### src/rtl/nn_perceptron_trainer_if.sv
// Bus between the perceptron trainer and its controller.
// Controller (master) drives start, target and the initial weights.
// Trainer (slave) returns busy/done/converged, the live weights,
// the completed-epoch count and the sticky saturation flag.
interface nn_perceptron_trainer_if #(
    parameter int unsigned W          = 8,
    parameter int unsigned MAX_EPOCHS = 16
);
    localparam int unsigned EW = $clog2(MAX_EPOCHS + 1);

    logic                 start;
    logic [3:0]           target;
    logic signed [W-1:0]  w0_init;
    logic signed [W-1:0]  w1_init;
    logic signed [W-1:0]  bias_init;
    logic                 busy;
    logic                 done;
    logic                 converged;
    logic signed [W-1:0]  w0;
    logic signed [W-1:0]  w1;
    logic signed [W-1:0]  bias;
    logic [EW-1:0]        epoch_count;
    logic                 sat_hit;

    modport master (
        output start, target, w0_init, w1_init, bias_init,
        input  busy, done, converged, w0, w1, bias, epoch_count, sat_hit
    );

    modport slave (
        input  start, target, w0_init, w1_init, bias_init,
        output busy, done, converged, w0, w1, bias, epoch_count, sat_hit
    );
endinterface

### src/rtl/nn_perceptron_trainer.sv
// Perceptron trainer for the 2-input neuron.
// Walks the 4-row truth table once per epoch: EVAL computes the forward
// pass and the error, UPDATE applies +/-LR to w0/w1/bias, CHECK closes the
// epoch. Training stops on an error-free epoch or after MAX_EPOCHS.
// Ports:
//   clk   - clock, rising edge
//   rst   - synchronous active-high reset
//   bus   - nn_perceptron_trainer_if.slave (start/target/inits in,
//           busy/done/converged/weights/epoch_count/sat_hit out)
// Optional feature: define NN_TRAIN_SATURATE_EN to clamp weight updates to
// the signed W-bit range and report clamps on sat_hit; otherwise weights
// wrap modulo 2**W and sat_hit stays 0.
module nn_perceptron_trainer #(
    parameter int unsigned W          = 8,
    parameter int unsigned LR         = 1,
    parameter int unsigned MAX_EPOCHS = 16
) (
    input  logic                    clk,
    input  logic                    rst,
    nn_perceptron_trainer_if.slave  bus
);
    localparam int unsigned EW = $clog2(MAX_EPOCHS + 1);
    localparam int unsigned SW = W + 2;
    localparam logic signed [SW-1:0] LR_S   = SW'(LR);
    localparam logic signed [SW-1:0] ZERO_S = SW'(0);
    localparam logic [EW-1:0]        EPOCH_LIMIT = EW'(MAX_EPOCHS);
`ifdef NN_TRAIN_SATURATE_EN
    localparam logic signed [SW-1:0] W_MAX = SW'((1 << (W - 1)) - 1);
    localparam logic signed [SW-1:0] W_MIN = ~W_MAX;
`endif

    typedef enum logic [2:0] {
        S_IDLE,
        S_EVAL,
        S_UPDATE,
        S_CHECK,
        S_DONE
    } state_t;

    state_t               r_state,    w_state_nxt;
    logic [3:0]           r_target,   w_target_nxt;
    logic signed [W-1:0]  r_w0,       w_w0_nxt;
    logic signed [W-1:0]  r_w1,       w_w1_nxt;
    logic signed [W-1:0]  r_bias,     w_bias_nxt;
    logic [1:0]           r_idx,      w_idx_nxt;
    logic                 r_err_seen, w_err_seen_nxt;
    logic signed [1:0]    r_err,      w_err_nxt;
    logic [EW-1:0]        r_epoch,    w_epoch_nxt;
    logic                 r_busy,     w_busy_nxt;
    logic                 r_done,     w_done_nxt;
    logic                 r_conv,     w_conv_nxt;
    logic                 r_sat,      w_sat_nxt;

    logic signed [SW-1:0] w_sum;
    logic                 w_y;
    logic                 w_tgt;
    logic signed [1:0]    w_err_eval;
    logic signed [SW-1:0] w_step;
    logic [W:0]           w_upd_w0;
    logic [W:0]           w_upd_w1;
    logic [W:0]           w_upd_bias;

    // Add step to a weight when enabled; returns {clamped, new_weight}.
    function automatic logic [W:0] f_update(
        input logic signed [W-1:0]  i_w,
        input logic                 i_en,
        input logic signed [SW-1:0] i_step
    );
        logic signed [SW-1:0] v_sum;
        logic                 v_clip;
        v_sum  = $signed({{2{i_w[W-1]}}, i_w}) + (i_en ? i_step : ZERO_S);
        v_clip = 1'b0;
`ifdef NN_TRAIN_SATURATE_EN
        if (v_sum > W_MAX) begin
            v_sum  = W_MAX;
            v_clip = 1'b1;
        end else if (v_sum < W_MIN) begin
            v_sum  = W_MIN;
            v_clip = 1'b1;
        end
`endif
        return {v_clip, v_sum[W-1:0]};
    endfunction

    // Forward pass: x0/x1 come straight from the row index; sum is wide enough never to overflow.
    always_comb begin
        w_sum = $signed({{2{r_bias[W-1]}}, r_bias});
        if (r_idx[0]) begin
            w_sum = w_sum + $signed({{2{r_w0[W-1]}}, r_w0});
        end
        if (r_idx[1]) begin
            w_sum = w_sum + $signed({{2{r_w1[W-1]}}, r_w1});
        end
        w_y   = !w_sum[SW-1] && (w_sum != ZERO_S);
        w_tgt = r_target[r_idx];
        if (w_tgt && !w_y) begin
            w_err_eval = 2'sb01;
        end else if (!w_tgt && w_y) begin
            w_err_eval = 2'sb11;
        end else begin
            w_err_eval = 2'sb00;
        end
    end

    // Perceptron step: +LR for err=+1, -LR for err=-1; bias input is always 1.
    assign w_step     = r_err[1] ? -LR_S : LR_S;
    assign w_upd_w0   = f_update(r_w0,   r_idx[0], w_step);
    assign w_upd_w1   = f_update(r_w1,   r_idx[1], w_step);
    assign w_upd_bias = f_update(r_bias, 1'b1,     w_step);

    // Next-state and next-register values.
    always_comb begin
        w_state_nxt    = r_state;
        w_target_nxt   = r_target;
        w_w0_nxt       = r_w0;
        w_w1_nxt       = r_w1;
        w_bias_nxt     = r_bias;
        w_idx_nxt      = r_idx;
        w_err_seen_nxt = r_err_seen;
        w_err_nxt      = r_err;
        w_epoch_nxt    = r_epoch;
        w_conv_nxt     = r_conv;
        w_sat_nxt      = r_sat;

        case (r_state)
            S_IDLE: begin
                if (bus.start) begin
                    w_target_nxt   = bus.target;
                    w_w0_nxt       = bus.w0_init;
                    w_w1_nxt       = bus.w1_init;
                    w_bias_nxt     = bus.bias_init;
                    w_idx_nxt      = 2'd0;
                    w_err_seen_nxt = 1'b0;
                    w_epoch_nxt    = '0;
                    w_conv_nxt     = 1'b0;
                    w_sat_nxt      = 1'b0;
                    w_state_nxt    = S_EVAL;
                end
            end
            S_EVAL: begin
                w_err_nxt   = w_err_eval;
                w_state_nxt = S_UPDATE;
            end
            S_UPDATE: begin
                if (r_err != 2'sb00) begin
                    w_w0_nxt       = $signed(w_upd_w0[W-1:0]);
                    w_w1_nxt       = $signed(w_upd_w1[W-1:0]);
                    w_bias_nxt     = $signed(w_upd_bias[W-1:0]);
                    w_err_seen_nxt = 1'b1;
                    w_sat_nxt      = r_sat | w_upd_w0[W] | w_upd_w1[W] | w_upd_bias[W];
                end
                if (r_idx == 2'd3) begin
                    w_state_nxt = S_CHECK;
                end else begin
                    w_idx_nxt   = r_idx + 2'd1;
                    w_state_nxt = S_EVAL;
                end
            end
            S_CHECK: begin
                w_epoch_nxt = r_epoch + EW'(1);
                if (!r_err_seen) begin
                    w_conv_nxt  = 1'b1;
                    w_state_nxt = S_DONE;
                end else if (w_epoch_nxt == EPOCH_LIMIT) begin
                    w_conv_nxt  = 1'b0;
                    w_state_nxt = S_DONE;
                end else begin
                    w_idx_nxt      = 2'd0;
                    w_err_seen_nxt = 1'b0;
                    w_state_nxt    = S_EVAL;
                end
            end
            S_DONE: begin
                w_state_nxt = S_IDLE;
            end
            default: begin
                w_state_nxt = S_IDLE;
            end
        endcase

        // Status flags are registered from the next state so they line up with it.
        w_busy_nxt = (w_state_nxt == S_EVAL) || (w_state_nxt == S_UPDATE) ||
                     (w_state_nxt == S_CHECK);
        w_done_nxt = (w_state_nxt == S_DONE);
    end

    // State and datapath registers.
    always_ff @(posedge clk) begin
        if (rst) begin
            r_state    <= S_IDLE;
            r_target   <= 4'd0;
            r_w0       <= '0;
            r_w1       <= '0;
            r_bias     <= '0;
            r_idx      <= 2'd0;
            r_err_seen <= 1'b0;
            r_err      <= 2'sb00;
            r_epoch    <= '0;
            r_busy     <= 1'b0;
            r_done     <= 1'b0;
            r_conv     <= 1'b0;
            r_sat      <= 1'b0;
        end else begin
            r_state    <= w_state_nxt;
            r_target   <= w_target_nxt;
            r_w0       <= w_w0_nxt;
            r_w1       <= w_w1_nxt;
            r_bias     <= w_bias_nxt;
            r_idx      <= w_idx_nxt;
            r_err_seen <= w_err_seen_nxt;
            r_err      <= w_err_nxt;
            r_epoch    <= w_epoch_nxt;
            r_busy     <= w_busy_nxt;
            r_done     <= w_done_nxt;
            r_conv     <= w_conv_nxt;
            r_sat      <= w_sat_nxt;
        end
    end

    assign bus.busy        = r_busy;
    assign bus.done        = r_done;
    assign bus.converged   = r_conv;
    assign bus.w0          = r_w0;
    assign bus.w1          = r_w1;
    assign bus.bias        = r_bias;
    assign bus.epoch_count = r_epoch;
    assign bus.sat_hit     = r_sat;
endmodule
### src/flat_wrapper.sv
// flat-port wrapper written by rule: the top's interface ports become plain ports
module nn_perceptron_trainer_flat 
#(
    parameter int unsigned W          = 8,
    parameter int unsigned LR         = 1,
    parameter int unsigned MAX_EPOCHS = 16
)
  (clk, rst, bus_start, bus_target, bus_w0_init, bus_w1_init, bus_bias_init, bus_busy, bus_done, bus_converged, bus_w0, bus_w1, bus_bias, bus_epoch_count, bus_sat_hit);
  nn_perceptron_trainer_if #(.W(W), .MAX_EPOCHS(MAX_EPOCHS)) bus_i ();
  input  logic clk;
  input  logic rst;
  input wire logic [$bits(bus_i.start)-1:0] bus_start;
  input wire logic [$bits(bus_i.target)-1:0] bus_target;
  input wire logic [$bits(bus_i.w0_init)-1:0] bus_w0_init;
  input wire logic [$bits(bus_i.w1_init)-1:0] bus_w1_init;
  input wire logic [$bits(bus_i.bias_init)-1:0] bus_bias_init;
  output wire logic [$bits(bus_i.busy)-1:0] bus_busy;
  output wire logic [$bits(bus_i.done)-1:0] bus_done;
  output wire logic [$bits(bus_i.converged)-1:0] bus_converged;
  output wire logic [$bits(bus_i.w0)-1:0] bus_w0;
  output wire logic [$bits(bus_i.w1)-1:0] bus_w1;
  output wire logic [$bits(bus_i.bias)-1:0] bus_bias;
  output wire logic [$bits(bus_i.epoch_count)-1:0] bus_epoch_count;
  output wire logic [$bits(bus_i.sat_hit)-1:0] bus_sat_hit;
  assign bus_i.start = bus_start;
  assign bus_i.target = bus_target;
  assign bus_i.w0_init = bus_w0_init;
  assign bus_i.w1_init = bus_w1_init;
  assign bus_i.bias_init = bus_bias_init;
  assign bus_busy = bus_i.busy;
  assign bus_done = bus_i.done;
  assign bus_converged = bus_i.converged;
  assign bus_w0 = bus_i.w0;
  assign bus_w1 = bus_i.w1;
  assign bus_bias = bus_i.bias;
  assign bus_epoch_count = bus_i.epoch_count;
  assign bus_sat_hit = bus_i.sat_hit;
  nn_perceptron_trainer #(.W(W), .LR(LR), .MAX_EPOCHS(MAX_EPOCHS)) u_core (.clk(clk), .rst(rst), .bus(bus_i));
endmodule
### config.mk
export PLATFORM = ihp-sg13g2
export DESIGN_NAME = nn_perceptron_trainer_flat
export DESIGN_NICKNAME = d
export VERILOG_FILES = /design/src/rtl/nn_perceptron_trainer_if.sv /design/src/rtl/nn_perceptron_trainer.sv /design/src/flat_wrapper.sv
export SDC_FILE = /design/constraint.sdc
export NUM_CORES = 1
export LEC_CHECK = 0
export BUFFER_PORTS_ARGS = -buffer_cell sg13g2_buf_2
export CELL_PAD_IN_SITES_DETAIL_PLACEMENT = 0
export CELL_PAD_IN_SITES_GLOBAL_PLACEMENT = 2
export CORE_MARGIN = 22
export CORE_UTILIZATION = 36
export DETAILED_ROUTE_END_ITERATION = 16
export PLACE_DENSITY = 0.92
export SYNTH_ARGS = -nofsm -noshare
export SYNTH_HDL_FRONTEND = slang
export SYNTH_SLANG_ARGS = --single-unit
### constraint.sdc
create_clock -name clk -period 2.3 [get_ports clk]
set_input_delay 0 -clock clk [delete_from_list [all_inputs] [get_ports clk]]
set_output_delay 0 -clock clk [all_outputs]
set_load 0.01 [all_outputs]
==> metrics.md <==
| Metric | Value |
|---|---|
| Outcome | `finished, final reports clean` |
| Setup Skew | `0.003534 ns` |
| Number of diodes | `0` |
| Hold EP | `u_core.bus.bias[0]$_SDFFE_PP0P_` |
| Pre-CTS setup slack | `0.05682 ns` |
| Setup ws final | `0.08122 ns` |
| GP Congestion | `0.5065` |
| Library cells used by synthesis | `42` |
| Most frequent cells in the layout | `71 x buf_2, 63 x buf_1, 57 x o21ai_1` |
| Switch share | `24.67%` |
| Vias in the first global route | `4382` |
| DRT Pass-1 Iters | `4` |
| Power density cells | `240.0 nW/um^2` |
| Metal3 Wirelength | `7925 microns` |
| Root Driver | `buf_8` |
| Core Rows | `37` |
| Slew Limit Fails | `0` |
| Worst setup EP type | `flop` |
| Routed wl Metal4 | `360 microns` |
| Vias | `4394` |
| Logic pwr share | `20.9%` |
| Worst r2r src | `u_core.bus.bias[1]$_SDFFE_PP0P_` |
| WP data required | `2.36 ns` |
| Gr usage total | `6.534%` |
| WL/cell | `24.11 microns` |
| Largest net degree at the start of global routing | `9` |
| Worst VDD drop | `7.801 mV` |
| Commonest non-fill, non-tap cell in the layout | `buf_2` |
| CP most frequent cell | `a221oi_1` |
| Total length of routed wires | `17550 microns` |
| Max-fanout violation count | `0` |
| CTS H-tree depth | `3` |
| Max Freq | `450.7 MHz` |
| CTS clock-pin slew for the worst setup and hold paths | `0.03 ns` |
| Die Area | `35320 sq um` |
| Vias per cell | `6.036` |
| Die width | `187.9 microns` |
| R2R setup slack | `0.08 ns` |
| Setup_tns | `0 ns` |
| Register bit total from synthesis | `43` |
| Residual overflow from global routing | `0` |
| Initial antenna violation count | `0` |
| First-pass GRT wire length | `27530 microns` |
| Seq/Total Area, Yosys | `28.25%` |
| Total of max-cap violations | `0` |
| Syn-to-layout area delta | `14.40%` |
| Total power | `2.048 mW` |
| Crit Path Max Fanout | `8` |
| CTS Buf Count | `9` |
| # setup viols final | `0` |
| Hold_ws | `0.02331 ns` |
| Nets | `756` |
| Synth Warn # | `1` |
| Syn_area_per_cell | `12.49 sq um` |
| R2R depth | `13` |
| IO Port Bufs | `62` |
| Cells on Worst Hold Path | `3` |
| Antenna Nets Post-Route | `0` |
| Syn Inst Count | `597` |
| Seq pwr share | `54.3%` |
| Relative slew slack | `85.21%` |
| Worst EP arrival | `2.27 ns` |
| Starting Density | `37.16%` |
| Startpoint Class | `flop` |
| R2r endpoint | `u_core.r_err[0]$_SDFFE_PP0P_` |
| Final min period | `2.219 ns` |
| WL Metal2 | `9267 microns` |
| Slowest stage cell, crit path | `a221oi_1` |
| Hold WC Path Type | `input pin to flop` |
| CTS tree | `done` |
| Int Power | `1.542 mW` |
| Hold Crit Start | `bus_bias_init[0]` |
| DRT iter0 DRCs | `253` |
| Worst-Skew Late Latency | `0.18 ns` |
| Util after Layout | `42.51%` |
| Worst Max-Slew Pin Slew | `0.3709 ns` |
| Share of total power in the clock network | `24.7%` |
| Switching pwr | `505.4 uW` |
| N_taps | `0` |
| Setup Crit Path Kind | `flop to flop` |
| Critical Path Max Stage Delay | `0.25 ns` |
| Tcrit/Tclk final | `96.47%` |
| Core area | `20070 sq um` |
| Longest Clk Path Bufs | `2` |
| Final HPWL DP | `14260 microns` |
| Residual DRC count | `0` |
| Mapped cell area | `7459 sq um` |
| Endpoints failing hold | `0` |
| Layout cell share with drive strength beyond 1 | `13.74%` |
| Clock sinks | `43` |
| Most common flop cell mapped by yosys | `dfrbpq_1` |
| Die Y | `187.9 microns` |
| Crit-path cells | `or2_1 > a221oi_1 > buf_1 > o21ai_1 > mux2_2 > nand2_1 > a221oi_1 > nand2_1 > a221oi_1 > buf_2 > a221oi_1 > o21ai_1 > and4_1` |
| Top Ports | `64` |
| Leak | `745.7 nW` |
## stage by stage
step / cell area (sq um) / std cells
2_1_floorplan: 7764 / 639
3_3_place_gp: 8152 / 702
3_5_place_dp: 8152 / 702
4_1_cts: 8408 / 717
5_1_grt: 8533 / 728
6_report: 8533 / 728
## per-layer routing
layer | vias up | GRT usage [%]
Metal5 | - | 0
Metal4 | 2 | 0
Metal3 | 82 | 10.89
Metal2 | 1989 | 15.78
Metal1 | 2321 | -
## registers in the layout, indices dropped and copies added (netlist names)
register,cells
u_core.bus.bias,8
u_core.bus.busy,1
u_core.bus.converged,1
u_core.bus.done,1
u_core.bus.epoch_count,5
u_core.bus.w0,8
u_core.bus.w1,8
u_core.r_err,2
u_core.r_err_seen,1
u_core.r_idx,2
u_core.r_state,2
u_core.r_target,4
## worst max-delay path by stage
stage / end / cells past startpoint / from
after CTS: u_core.r_err[0]$_SDFFE_PP0P_ / 13 / u_core.r_idx[0]$_SDFFE_PP0P_
final: u_core.r_err[0]$_SDFFE_PP0P_ / 13 / u_core.bus.bias[1]$_SDFFE_PP0P_
after floorplan: u_core.r_err[0]$_SDFFE_PP0P_ / 15 / u_core.bus.w0[0]$_SDFFE_PP0P_
after global placement: u_core.r_err[0]$_SDFFE_PP0P_ / 12 / u_core.bus.bias[1]$_SDFFE_PP0P_
after detailed placement: u_core.r_err[0]$_SDFFE_PP0P_ / 13 / u_core.r_idx[0]$_SDFFE_PP0P_
after global routing: u_core.r_err[0]$_SDFFE_PP0P_ / 11 / u_core.bus.bias[1]$_SDFFE_PP0P_
## logic make-up (layout without fill, tap and decap cells)
family	Yosys count	in the layout	share of synthesized area, %
buffers and inverters	91	180	10.83
AND/OR/NAND/NOR	267	267	31.87
other	2	44	0.1946
flip-flops	43	43	28.25
multiplexers	12	12	3.211
XOR/XNOR	11	11	2.141
AO/OA/AOI/OAI	171	171	23.51
## synth_stat cells, types with 2 or more instances
cell | instances | share of area [%]
o21ai_1 | 57 | 6.9
nand2_1 | 56 | 5.4
nor2_1 | 54 | 5.3
a21oi_1 | 46 | 5.6
dfrbpq_1 | 43 | 28
buf_1 | 41 | 4.0
a22oi_1 | 37 | 5.4
nor3_1 | 37 | 4.5
inv_1 | 30 | 2.2
and2_1 | 19 | 2.3
nand2b_1 | 19 | 2.3
a21o_1 | 18 | 3.1
nand3_1 | 15 | 1.8
nor2b_1 | 13 | 1.6
a221oi_1 | 12 | 2.3
or2_1 | 11 | 1.3
mux2_1 | 10 | 2.4
buf_4 | 9 | 1.8
nor4_1 | 9 | 1.3
xnor2_1 | 9 | 1.8
and3_1 | 6 | 1.0
buf_2 | 6 | 0.73
nand3b_1 | 6 | 1.0
or3_1 | 5 | 0.85
and4_1 | 4 | 0.78
buf_8 | 3 | 0.95
nor2_2 | 3 | 0.44
buf_16 | 2 | 1.2
nand4_1 | 2 | 0.29
or3_2 | 2 | 0.39
xor2_1 | 2 | 0.39
## worst max-delay path: cells and delay by family (launching register included)
| family | cells | cell delay, ns |
|---|---|---|
| AOI/OAI and AO/OA | 6 | 0.86 |
| and+or+nand+nor | 4 | 0.52 |
| buffers and inverters | 2 | 0.31 |
| DFF | 1 | 0.22 |
| muxes | 1 | 0.18 |
## what timing repair did
item / 4_1_cts / 5_1_grt
setup buffers: 0 / 11
hold buffers: 1 / 0
resized for setup: 0 / 9
hold endpoints to repair: 2 / 0
endpoints found under the setup margin: 0 / 2
## power groups by stage
stage / sequential (mW) / combinational [mW] / clock (mW)
after floorplan: 1.11 / 0.318 / 0
after global placement: 1.12 / 0.407 / 0
after detailed placement: 1.12 / 0.414 / 0
after CTS: 1.11 / 0.417 / 0.517
after global routing: 1.12 / 0.477 / 0.550
final: 1.11 / 0.429 / 0.507
## area by class of cell
| class | count | area (sq um) |
|---|---|---|
| Tie cell | 44 | 319.3 |
| Sequential cell | 43 | 2112 |
| Multi-Input combinational cell | 461 | 4567 |
| Clock inverter | 5 | 27.22 |
| Clock buffer | 9 | 212.3 |
| Fill cell | 1317 | 11540 |
| Timing Repair Buffer | 136 | 1132 |
| Inverter | 30 | 163.3 |
No activity file was read; power rests on OpenSTA's default activity.
